$ cat src/rtl/line_flip_ctrl.sv
// Ping-pong line buffer sequencer for the horizontal-mirror video path.
// Optional line-length checking and read masking: define LINE_CHECK_EN.
module line_flip_ctrl #(
    parameter int MAX_W  = 1920,
    parameter int AW     = 11,
    parameter int RD_LAT = 1
) (
    input  logic          pix_1x_clk,
    input  logic          reset_in,
    input  logic          de_in,
    input  logic          hsync_in,
    input  logic          vsync_in,
    input  logic          flip_req,
    output logic          wr_en,
    output logic          wr_bank,
    output logic [AW-1:0] wr_addr,
    output logic          rd_en,
    output logic          rd_bank,
    output logic [AW-1:0] rd_addr,
    output logic          de_out,
    output logic          hsync_out,
    output logic          vsync_out,
    output logic          blank_out,
    output logic          flip_active,
    output logic          line_err
);

    localparam int LW = AW + 1;
    localparam logic [LW-1:0] MAXL    = LW'(MAX_W);
    localparam logic [AW-1:0] COL_MAX = AW'(MAX_W - 1);

    typedef enum logic [1:0] {
        WAIT_FRAME,
        FIRST_LINE,
        STREAM
    } state_t;

    state_t        state;
    state_t        state_nx;
    logic          de_d;
    logic          vs_d;
    logic [AW-1:0] col;
    logic          full;
    logic          vs_rise;
    logic          de_fall;
    logic          active;
    logic          rd_en_d;
    logic          rd_mask;
    logic [LW-1:0] mir_len;
    logic [LW-1:0] mir_diff;
    logic [3:0]    sr [RD_LAT];

    assign vs_rise = vsync_in & ~vs_d;
    assign de_fall = de_d & ~de_in;
    assign active  = (state != WAIT_FRAME);

`ifdef LINE_CHECK_EN
    logic [LW-1:0] prev_len;
    logic [LW-1:0] len_cur;
    logic          err_q;

    // full means pixel MAX_W-1 was already written this line
    assign len_cur = full ? MAXL : {1'b0, col};

    always_ff @(posedge pix_1x_clk or posedge reset_in) begin
        if (reset_in) begin
            prev_len <= '0;
            err_q    <= 1'b0;
        end else begin
            if (active && de_fall)
                prev_len <= len_cur;
            if (active && ((de_in && full) ||
                (state == STREAM && de_fall && len_cur != prev_len)))
                err_q <= 1'b1;
            else if (vs_rise)
                err_q <= 1'b0;
        end
    end

    assign mir_len  = prev_len;
    assign rd_mask  = ~full & ({1'b0, col} < prev_len);
    assign line_err = err_q;
`else
    assign mir_len  = MAXL;
    assign rd_mask  = 1'b1;
    assign line_err = 1'b0;
`endif

    always_ff @(posedge pix_1x_clk or posedge reset_in) begin
        if (reset_in) begin
            de_d        <= 1'b0;
            vs_d        <= 1'b0;
            col         <= '0;
            full        <= 1'b0;
            wr_bank     <= 1'b0;
            flip_active <= 1'b0;
        end else begin
            de_d <= de_in;
            vs_d <= vsync_in;
            if (vs_rise)
                flip_active <= flip_req;
            if (active) begin
                if (de_fall) begin
                    col     <= '0;
                    full    <= 1'b0;
                    wr_bank <= ~wr_bank;
                end else if (de_in) begin
                    if (col == COL_MAX)
                        full <= 1'b1;
                    else
                        col <= col + 1'b1;
                end
            end
        end
    end

    always_ff @(posedge pix_1x_clk or posedge reset_in) begin
        if (reset_in) begin
            for (int i = 0; i < RD_LAT; i++)
                sr[i] <= '0;
        end else begin
            sr[0] <= {de_in, hsync_in, vsync_in, rd_en};
            for (int i = 1; i < RD_LAT; i++)
                sr[i] <= sr[i-1];
        end
    end

    assign {de_out, hsync_out, vsync_out, rd_en_d} = sr[RD_LAT-1];

    assign mir_diff = mir_len - LW'(1) - {1'b0, col};
    assign wr_addr  = col;
    assign rd_addr  = flip_active ? mir_diff[AW-1:0] : col;
    assign rd_bank  = ~wr_bank;

    always_ff @(posedge pix_1x_clk or posedge reset_in) begin
        if (reset_in)
            state <= WAIT_FRAME;
        else
            state <= state_nx;
    end

    always_comb begin
        state_nx = state;
        unique case (state)
            WAIT_FRAME: if (vs_rise) state_nx = FIRST_LINE;
            FIRST_LINE: if (de_fall) state_nx = STREAM;
            default:    state_nx = state;
        endcase
    end

    always_comb begin
        wr_en     = 1'b0;
        rd_en     = 1'b0;
        blank_out = 1'b1;
        unique case (state)
            FIRST_LINE: wr_en = de_in & ~full;
            STREAM: begin
                wr_en     = de_in & ~full;
                rd_en     = de_in & rd_mask;
                blank_out = de_out & ~rd_en_d;
            end
            default: ;
        endcase
    end

endmodule

$ cat config.mk
export PLATFORM = ihp-sg13g2
export DESIGN_NAME = line_flip_ctrl
export DESIGN_NICKNAME = d
export VERILOG_FILES = /design/src/rtl/line_flip_ctrl.sv
export SDC_FILE = /design/constraint.sdc
export NUM_CORES = 1
export LEC_CHECK = 0
export ABC_AREA = 1
export BUFFER_PORTS_ARGS = -buffer_cell sg13g2_buf_4
export CAP_MARGIN = 0
export CELL_PAD_IN_SITES_DETAIL_PLACEMENT = 1
export CELL_PAD_IN_SITES_GLOBAL_PLACEMENT = 1
export CORE_ASPECT_RATIO = 0.8
export CORE_MARGIN = 20
export CORE_UTILIZATION = 28
export DETAILED_ROUTE_END_ITERATION = 16
export PLACE_DENSITY = 0.62
export SETUP_SLACK_MARGIN = 0.3
export SKIP_CTS_REPAIR_TIMING = 1
export SKIP_LAST_GASP = 1
export SYNTH_ARGS = -nofsm -noshare
export SYNTH_HDL_FRONTEND = slang
export SYNTH_SLANG_ARGS = --single-unit
$ cat constraint.sdc
create_clock -name pix_1x_clk -period 1.2 [get_ports pix_1x_clk]
set_clock_uncertainty 0.1 [all_clocks]
set_input_delay 0.36 -clock pix_1x_clk [delete_from_list [all_inputs] [get_ports pix_1x_clk]]
set_output_delay 0.36 -clock pix_1x_clk [all_outputs]
set_load 0.02 [all_outputs]
==> results of run 1 <==
path summary, 6_finish.rpt:
check                                  from     endpoint  slack, ns
worst min-delay path               hsync_in        sr[2]       0.15
worst min register to register  wr_addr[10]  wr_addr[10]       0.23
max in group asynchronous          reset_in      wr_bank       0.49
worst max register to register   wr_addr[2]   wr_addr[4]      -0.01
min in group asynchronous          reset_in         de_d       0.30
worst max-delay path             wr_addr[7]  rd_addr[10]       -0.1
layout make-up:
type	count	area (sq um)	area share
Clock buffer	8	94.3	0.0283
Inverter	21	154	0.0462
Multi-Input combinational cell	97	976	0.292
Sequential cell	20	1010	0.303
Tie cell	1	7.26	0.00217
Timing Repair Buffer	87	1100	0.328
worst reg2reg max path, delay by kind of cell (launching register included):
kind | cells | stage delay [ns]
compound gates | 1 | 0.08
flops | 1 | 0.22
buf+inv | 3 | 0.29
simple gates | 4 | 0.39
cell usage in the layout, fill, tap and decap left out, types with 4 or more instances in the layout:
cell type,netlist,routed
buf_1,5,36
buf_4,1,35
nand2_1,30,27
dfrbpq_2,0,17
buf_8,0,14
inv_1,19,13
xor2_1,10,10
buf_2,0,10
nor2_2,1,7
nor3_1,10,7
o21ai_1,6,6
nand2_2,3,6
nor2_1,11,5
nand3_1,5,5
inv_4,0,4
nor3_2,1,4
nand4_1,4,4
xnor2_1,4,4
cells by family (layout without fill, tap and decap cells):
family	after synthesis	after routing	share of synthesized area
buffers and inverters	27	116	0.0817
flip-flops	20	20	0.474
XOR/XNOR	14	14	0.0983
AND/OR/NAND/NOR	71	71	0.289
other	1	1	0.00351
AO/OA/AOI/OAI	12	12	0.0535
layer usage:
layer,share of wire,routed length (microns),global-route usage
Metal2,0.58,3400,0.115
Metal3,0.42,2430,0.0795
Metal4,0.0024,14,0
Metal5,0,0,0
synth_stat cells:
cell type,instances
nand2_2,3
a22oi_1,1
nor2b_1,3
nand3_1,5
nor2_2,1
o21ai_1,6
a21oi_1,5
nand2b_1,1
nand2_1,30
nor2_1,11
buf_1,5
nor2b_2,1
dfrbpq_1,20
buf_4,1
nor4_1,1
nand4_1,4
nor3_2,1
inv_1,19
tielo,1
xnor2_1,4
xor2_1,10
nor3_1,10
inv_2,2
flip-flops by register name (all words and copies together) (netlist names):
name and cells:
de_d 1, flip_active 1, full 1, sr 3, state 2, wr_addr 11
wr_bank 1
report_power, final:
part           total [W]  internal, W  switching, W
clock           0.000352     0.000182      0.000170
sequential       0.00105     0.000993     0.0000572
combinational   0.000683     0.000382      0.000301
total            0.00209      0.00156      0.000529
through the flow:
step           total power, W  utilization  hold slack [ns]  instances  area (sq um)
6_report              0.00209        0.487            0.155        234          3340
5_1_grt               0.00218        0.487            0.139        234          3340
3_5_place_dp          0.00159        0.412            0.207        200          2830
3_3_place_gp          0.00157        0.412            0.193        200          2830
4_1_cts               0.00194        0.426            0.147        208          2920
2_1_floorplan         0.00130            -            0.172        145          2200
==> out/summary.txt, run 1 <==
Crit. End Element -> output pin
routability cong. -> 0.497
slew margin rel. -> 0.920
drt drc -> 0
Clock Path Buffers -> 2
failing checks -> negative setup slack
HP Class -> input port to flip-flop
hold depth -> 1
Worst Path Buf+Inv -> 1
Tapcells -> 0
first-pass GRT wire length -> 8250 microns
Die Y -> 117 microns
Syn Nets -> 151
Worst setup SP type -> flip-flop
via count -> 1183
Die Width -> 136 microns
worst endpoint required time -> 0.74 ns
root buffer cell -> buf_4
largest area contributor in the netlist -> dfrbpq_1
status -> finished, violations left
most used cell, CP -> nor2_2
Worst-Margin Slew -> 0.201 ns
Slowest cell on crit path -> dfrbpq_2
final worst setup slack -> -0.0967 ns
Final period util -> 1.08
pwr/cell area -> 625 mW/mm^2
Setup CP Type -> flip-flop to output pin
Overflow after GRT -> 0
CP max stage delay -> 0.22 ns
syn avg cell area -> 14.3 sq um
Period minus WS final -> 1.30 ns
CTS tree -> built
pre-CTS WS -> -0.125 ns
RSZ-0062 raised after global routing -> true
#FFs+latches synth -> 20
WL final -> 5850 microns
setup TNS -> -0.415 ns
CTS H-Tree Depth -> 2
Distinct cells, synth -> 23
I/O pin count -> 38
Final Max Slew Viols -> 0
post-synth top area share -> 0.474
starting density of the core -> 0.301
Clk Latency, worst-skew pair -> 0.19 ns
share of post-route cells with drive strength above 1 -> 0.444
Mapped Cells -> 145
total of max-cap violations -> 0
initial antenna violation count -> 0
wire per inst -> 25.0 microns
Fin. Hold Viols -> 0
leakage power -> 227 nW
max-fanout violation count -> 0
IR drop worst, VDD -> 4.87 mV
CP Max Fanout -> 4
YS warnings -> 1
Die ar. -> 0.0159 sq mm
Crit path arrival time -> 0.84 ns
largest net degree at the start of global routing -> 9
sequential fraction of the synthesis area -> 0.474
post-route ant nets -> 0
clock tree sinks -> 20
Reg clk slew, reported paths -> 0.05 ns
Setup Viol. Count Final -> 14
Total GRT Usage -> 0.0478
number of core rows -> 19
Cell Area, Synth -> 0.00207 sq mm
n_diodes -> 0
CP Depth -> 5
fillers -> 475
vias in the first global route -> 1210
vias per inst -> 5.06
drt initial violations -> 49
cell family with most CP delay -> flip-flops
DP HPWL -> 4370 microns
clock buffer count from CTS -> 5
CP Cell Sequence -> nand2_2, nor2_2, nor2_2, xor2_1, buf_4
fmax -> 0.771 GHz
Worst R2R Path Depth -> 8
# port buffers -> 36
Layout Nets -> 239
TritonRoute pass-1 iters -> 3
synth top area cells -> dfrbpq_1, nand2_1, xor2_1
total core area -> 0.00686 sq mm
area delta synth->final -> 61.5%
(Power assumes the default switching activity.)
==> run 2: changes to the inputs <==
- SETUP_SLACK_MARGIN: 0.3 -> 0.5
==> run 2 against run 1 <==
  * The flow still finishes with violations (negative setup slack)
  * Sequential power about the same
  * Critical path depth down 1
  * Worst setup slack worse by 0.0087 ns
  * Count of clock-buffer cells in the layout down 1
  * Clock power down 3%
  * Global-route usage down 0.096 points
  * Final area up 2.5%
  * Total power up 0.20%
==> out/summary.txt, run 2 (synthesis gave the netlist of run 1 again) <==
fmax -> 0.766 GHz (was 0.771 GHz)
most used cell, CP -> buf_1 (was nor2_2)
register area -> 0.00101 sq mm (about the same)
Power, Total -> 0.00209 W (about the same)
sw power -> 0.000529 W (about the same)
pwr/cell area -> 611 mW/mm^2 (was 625 mW/mm^2)
routability cong. -> 0.490 (was 0.497)
largest net degree at the start of global routing -> 9 (unchanged)
WL final -> 5780 microns (was 5850 microns)
setup TNS -> -0.734 ns (was -0.415 ns)
leakage power -> 222 nW (was 227 nW)
starting density of the core -> 0.301 (unchanged)
Worst setup SP type -> flip-flop (unchanged)
area delta synth->final -> 65.6% (was 61.5%)
HP Class -> input port to flip-flop (unchanged)
fillers -> 486 (was 475)
n_diodes -> 0 (unchanged)
Final Max Slew Viols -> 0 (unchanged)
Overflow after GRT -> 0 (unchanged)
Die ar. -> 0.0159 sq mm (unchanged)
worst endpoint required time -> 0.74 ns (about the same)
first-pass GRT wire length -> 8000 microns (was 8250 microns)
P_int -> 0.00156 W (about the same)
status -> finished, violations left (unchanged)
DP HPWL -> 4330 microns (was 4370 microns)
Tapcells -> 0 (unchanged)
max-fanout violation count -> 0 (unchanged)
I/O pin count -> 38 (unchanged)
Fin. Hold Viols -> 0 (unchanged)
total core area -> 0.00686 sq mm (unchanged)
drt drc -> 0 (unchanged)
Clk Latency, worst-skew pair -> 0.19 ns (about the same)
TritonRoute pass-1 iters -> 4 (was 3)
vias per inst -> 5.07 (was 5.06)
CP Max Fanout -> 7 (was 4)
Layout Nets -> 241 (was 239)
clock buffer count from CTS -> 5 (unchanged)
RSZ-0062 raised after global routing -> true (unchanged)
Final period util -> 1.09 (was 1.08)
clock tree sinks -> 20 (unchanged)
Crit. End Element -> output pin (unchanged)
power share of the combinational group -> 0.335 (was 0.327)
Sw Share -> 0.253 (was 0.254)
number of core rows -> 19 (unchanged)
share of post-route cells with drive strength above 1 -> 0.468 (was 0.444)
Die Y -> 117 microns (unchanged)
clock network power share -> 0.164 (was 0.169)
DP Cell Count -> 198 (was 200)
vias in the first global route -> 1209 (was 1210)
Crit path arrival time -> 0.85 ns (was 0.84 ns)
Layout Cells excl Fill -> 235 (was 234)
most common cell after layout, fill and taps aside -> buf_4 (was buf_1)
Total GRT Usage -> 0.0468 (was 0.0478)
max reg flops -> 11 (unchanged)
wire per inst -> 24.6 microns (was 25.0 microns)
sequential cell fraction of total power -> 0.501 (was 0.504)
Reg clk slew, reported paths -> 0.04 ns (was 0.05 ns)
final core occ -> 0.499 (was 0.487)
IR drop worst, VDD -> 4.51 mV (was 4.87 mV)
CP Cell Sequence -> buf_1, buf_1, xor2_1, buf_4 (was nand2_2, nor2_2, nor2_2, xor2_1, buf_4)
Setup CP Type -> flip-flop to output pin (unchanged)
Setup Viol. Count Final -> 19 (was 14)
Die Width -> 136 microns (unchanged)
CTS H-Tree Depth -> 2 (unchanged)
total of max-cap violations -> 0 (unchanged)
via count -> 1191 (was 1183)
slew margin rel. -> 0.933 (was 0.920)
Multi-input gate area -> 1000 sq um (was 976 sq um)
CTS tree -> built (unchanged)
final worst setup slack -> -0.105 ns (was -0.0967 ns)
Slowest cell on crit path -> dfrbpq_2 (unchanged)
Clock Path Buffers -> 2 (unchanged)
Fin Hold WS -> 0.153 ns (was 0.155 ns)
most frequent cells in the layout -> buf_4, buf_1, nand2_1 (was buf_1, buf_4, nand2_1)
root buffer cell -> buf_4 (unchanged)
CP max stage delay -> 0.24 ns (was 0.22 ns)
drt initial violations -> 51 (was 49)
failing checks -> negative setup slack (unchanged)
initial antenna violation count -> 0 (unchanged)
Worst-Margin Slew -> 0.168 ns (was 0.201 ns)
# port buffers -> 36 (unchanged)
post-route ant nets -> 0 (unchanged)
Period minus WS final -> 1.31 ns (was 1.30 ns)
==> run 2: layout make-up <==
class	instances	area share
multi-input combinational	97	0.292
tie	1	0.00212
sequential	20	0.295
timing repair buffer	89	0.340
inverter	21	0.0456
clock buffer	7	0.0255
==> run 2: worst max-delay path, delay by kind of cell, from the launching register on <==
family    cells  cell delay, ns
flops         1            0.24
xor+xnor      1            0.11
buf+inv       3            0.30
==> run 2: layer usage <==
layer | wire length [microns] | track usage | up-vias
Metal2 | 3170 | 0.107 | 521
Metal4 | 126 | 0 | 0
Metal1 | - | - | 655
Metal3 | 2490 | 0.0825 | 15
Metal5 | 0 | 0 | -
==> run 2: metrics by stage <==
stage	worst slack, ns	instance area, sq um
floorplan	0.0430	2240
global placement	-0.0484	2830
detailed placement	-0.139	2830
CTS	-0.135	2920
global route	-0.192	3420
finish	-0.105	3420
==> run 2: power by group through the flow <==
stage                     clock network (W)  registers [W]  logic (W)
after floorplan                           0        0.00109   0.000223
after detailed placement                  0        0.00106   0.000538
after CTS                          0.000349        0.00105   0.000541
after global placement                    0        0.00105   0.000529
after global routing               0.000377        0.00105   0.000747
final                              0.000342        0.00105   0.000700
==> run 2: final timing paths <==
check | startpoint | to | slack (ns) | cells after the start
worst max-delay path | flip_active | rd_addr[3] | -0.11 | 4
worst min-delay path | hsync_in | sr[2] | 0.15 | 1
worst max register to register | wr_addr[1] | wr_addr[9] | -0.03 | 10
worst min register to register | full | full | 0.20 | 2
max in group asynchronous | reset_in | wr_addr[4] | 0.53 | 3
min in group asynchronous | reset_in | wr_addr[1] | 0.31 | 2
==> run 3: changes to the inputs <==
==> constraint.sdc (replaced) <==
create_clock -name pix_1x_clk -period 1.2 [get_ports pix_1x_clk]
set_clock_uncertainty 0.1 [all_clocks]
set_input_delay 0.12 -clock pix_1x_clk [delete_from_list [all_inputs] [get_ports pix_1x_clk]]
set_output_delay 0.12 -clock pix_1x_clk [all_outputs]
set_load 0.02 [all_outputs]
==> run 3 against run 2 <==
  * Final area increased by 3.9%
  * Critical path depth increased by 5
  * First-iteration DRC count decreased by 18%
  * The run now ends clean
  * Wire length increased by 2.9%
  * Total power increased by 1.6%
  * Final cell count unchanged
  * Die area unchanged
  * Non-clock buffer count unchanged
  * Maximum frequency increased by 10%
  * Clock power about the same
  * Critical path type is now flip-flop to flip-flop
  * Sequential power about the same
==> out/summary.txt, run 3 (synthesis gave the netlist of run 1 again) <==
Final period util -> 0.985 (was 1.09)
Setup CP Type -> flip-flop to flip-flop (was flip-flop to output pin)
HP Class -> input port to async pin (was input port to flip-flop)
pwr/cell area -> 597 mW/mm^2 (was 611 mW/mm^2)
reg-to-reg startpoint -> wr_addr[1] (unchanged)
vias per inst -> 5.31 (was 5.07)
first-pass GRT wire length -> 8090 microns (was 8000 microns)
power share of the combinational group -> 0.350 (was 0.335)
post-route ant nets -> 0 (unchanged)
number of core rows -> 19 (unchanged)
sequential cell fraction of total power -> 0.488 (was 0.501)
Overflow after GRT -> 0 (unchanged)
Sw Share -> 0.254 (was 0.253)
Die ar. -> 0.0159 sq mm (unchanged)
total of max-cap violations -> 0 (unchanged)
DP HPWL -> 4270 microns (was 4330 microns)
r2r setup slk -> 0.02 ns (was -0.03 ns)
n_diodes -> 0 (unchanged)
worst setup path start -> wr_addr[1] (was flip_active)
fillers -> 471 (was 486)
clock network power share -> 0.162 (was 0.164)
Worst R2R Path Depth -> 9 (was 10)
setup TNS -> 0 ns (was -0.734 ns)
max-fanout violation count -> 0 (unchanged)
vias in the first global route -> 1208 (was 1209)
Worst R2R End -> wr_addr[10] (was wr_addr[9])
drt drc -> 0 (unchanged)
total core area -> 0.00686 sq mm (unchanged)
worst endpoint required time -> 1.18 ns (was 0.74 ns)
starting density of the core -> 0.301 (unchanged)
root buffer cell -> buf_4 (unchanged)
Worst setup SP type -> flip-flop (unchanged)
leakage power -> 216 nW (was 222 nW)
status -> finished clean (was finished, violations left)
Fin Hold WS -> 0.0623 ns (was 0.153 ns)
Final Max Slew Viols -> 0 (unchanged)
Total GRT Usage -> 0.0458 (was 0.0468)
I/O pin count -> 38 (unchanged)
Clock Path Buffers -> 2 (unchanged)
Tapcells -> 0 (unchanged)
most frequent cells in the layout -> buf_4, buf_1, nand2_1 (unchanged)
Clk Latency, worst-skew pair -> 0.19 ns (about the same)
CTS H-Tree Depth -> 2 (unchanged)
initial antenna violation count -> 0 (unchanged)
WL final -> 5950 microns (was 5780 microns)
Worst-Margin Slew -> 0.245 ns (was 0.168 ns)
drt initial violations -> 42 (was 51)
Crit path arrival time -> 1.16 ns (was 0.85 ns)
Crit. End Element -> flip-flop (was output pin)
Setup Viol. Count Final -> 0 (was 19)
largest net degree at the start of global routing -> 9 (unchanged)
Period minus WS final -> 1.18 ns (was 1.31 ns)
via count -> 1247 (was 1191)
Slowest cell on crit path -> dfrbpq_2 (unchanged)
P_int -> 0.00158 W (was 0.00156 W)
Reg clk slew, reported paths -> 0.05 ns (was 0.04 ns)
clock buffer count from CTS -> 5 (unchanged)
share of post-route cells with drive strength above 1 -> 0.511 (was 0.468)
routability cong. -> 0.496 (was 0.490)
fmax -> 0.846 GHz (was 0.766 GHz)
Setup crit end -> wr_addr[10] (was rd_addr[3])
most common cell after layout, fill and taps aside -> buf_4 (unchanged)
Die Width -> 136 microns (unchanged)
CP Cell Sequence -> buf_1, nand3_1, nor3_1, buf_2, nand4_1, nand2_1, nand2_2, nand2_2, nand2_1 (was buf_1, buf_1, xor2_1, buf_4)
Layout Nets -> 241 (unchanged)
final core occ -> 0.518 (was 0.499)
CP max stage delay -> 0.20 ns (was 0.24 ns)
max reg flops -> 11 (unchanged)
# port buffers -> 36 (unchanged)
area delta synth->final -> 72.0% (was 65.6%)
sw power -> 0.000540 W (was 0.000529 W)
RSZ-0062 raised after global routing -> true (unchanged)
wire per inst -> 25.3 microns (was 24.6 microns)
Die Y -> 117 microns (unchanged)
CTS tree -> built (unchanged)
Fin. Hold Viols -> 0 (unchanged)
TritonRoute pass-1 iters -> 4 (unchanged)
CP Max Fanout -> 5 (was 7)
clock tree sinks -> 20 (unchanged)
IR drop worst, VDD -> 4.68 mV (was 4.51 mV)
slew margin rel. -> 0.902 (was 0.933)
## run 3: how the worst min path moves through the flow
stage          cells past startpoint  slack (ns)     start         end
6_report                           2        0.06  reset_in  wr_addr[7]
5_1_grt                            2        0.06  reset_in  wr_addr[7]
4_1_cts                            1       -0.09  hsync_in       sr[2]
3_5_place_dp                       1        0.11  hsync_in       sr[2]
3_3_place_gp                       1        0.11  hsync_in       sr[2]
2_1_floorplan                      0        0.05     de_in        de_d
## run 3: cell type report
class / count / area [sq um] / share of cell area
Multi-Input combinational cell: 97 / 1020 / 0.287
Inverter: 21 / 158 / 0.0444
Sequential cell: 20 / 1010 / 0.284
Clock buffer: 7 / 87.1 / 0.0245
Timing Repair Buffer: 89 / 1270 / 0.357
Tie cell: 1 / 7.26 / 0.00204
## run 3: power by group through the flow
stage	logic (W)	registers, W	clock network, W
6_report	0.000742	0.00104	0.000345
2_1_floorplan	0.000220	0.00108	0
5_1_grt	0.000796	0.00104	0.000378
3_5_place_dp	0.000545	0.00104	0
3_3_place_gp	0.000540	0.00104	0
4_1_cts	0.000549	0.00103	0.000348
## run 3: critical path, delay by kind of cell (launching register included)
kind	cells	cell delay, ns
simple gates	7	0.56
buf+inv	2	0.21
flops	1	0.20
## run 3: metrics by stage
step	instance area, sq um	worst slack [ns]	std cells	total power [W]
3_3_place_gp	2790	0.0902	195	0.00158
2_1_floorplan	2210	0.0406	145	0.00130
4_1_cts	2880	0.0432	202	0.00192
5_1_grt	3550	-0.0636	235	0.00221
3_5_place_dp	2790	0.0504	195	0.00158
6_report	3550	0.0184	235	0.00212
## run 3: routing by layer
| metal | wire length [microns] | GRT usage | vias to the layer above | share of wire |
|---|---|---|---|---|
| Metal1 | - | - | 654 | - |
| Metal2 | 3470 | 0.112 | 576 | 0.58 |
| Metal3 | 2400 | 0.0752 | 17 | 0.40 |
| Metal4 | 83 | 0 | 0 | 0.014 |
| Metal5 | 0 | 0 | - | 0 |
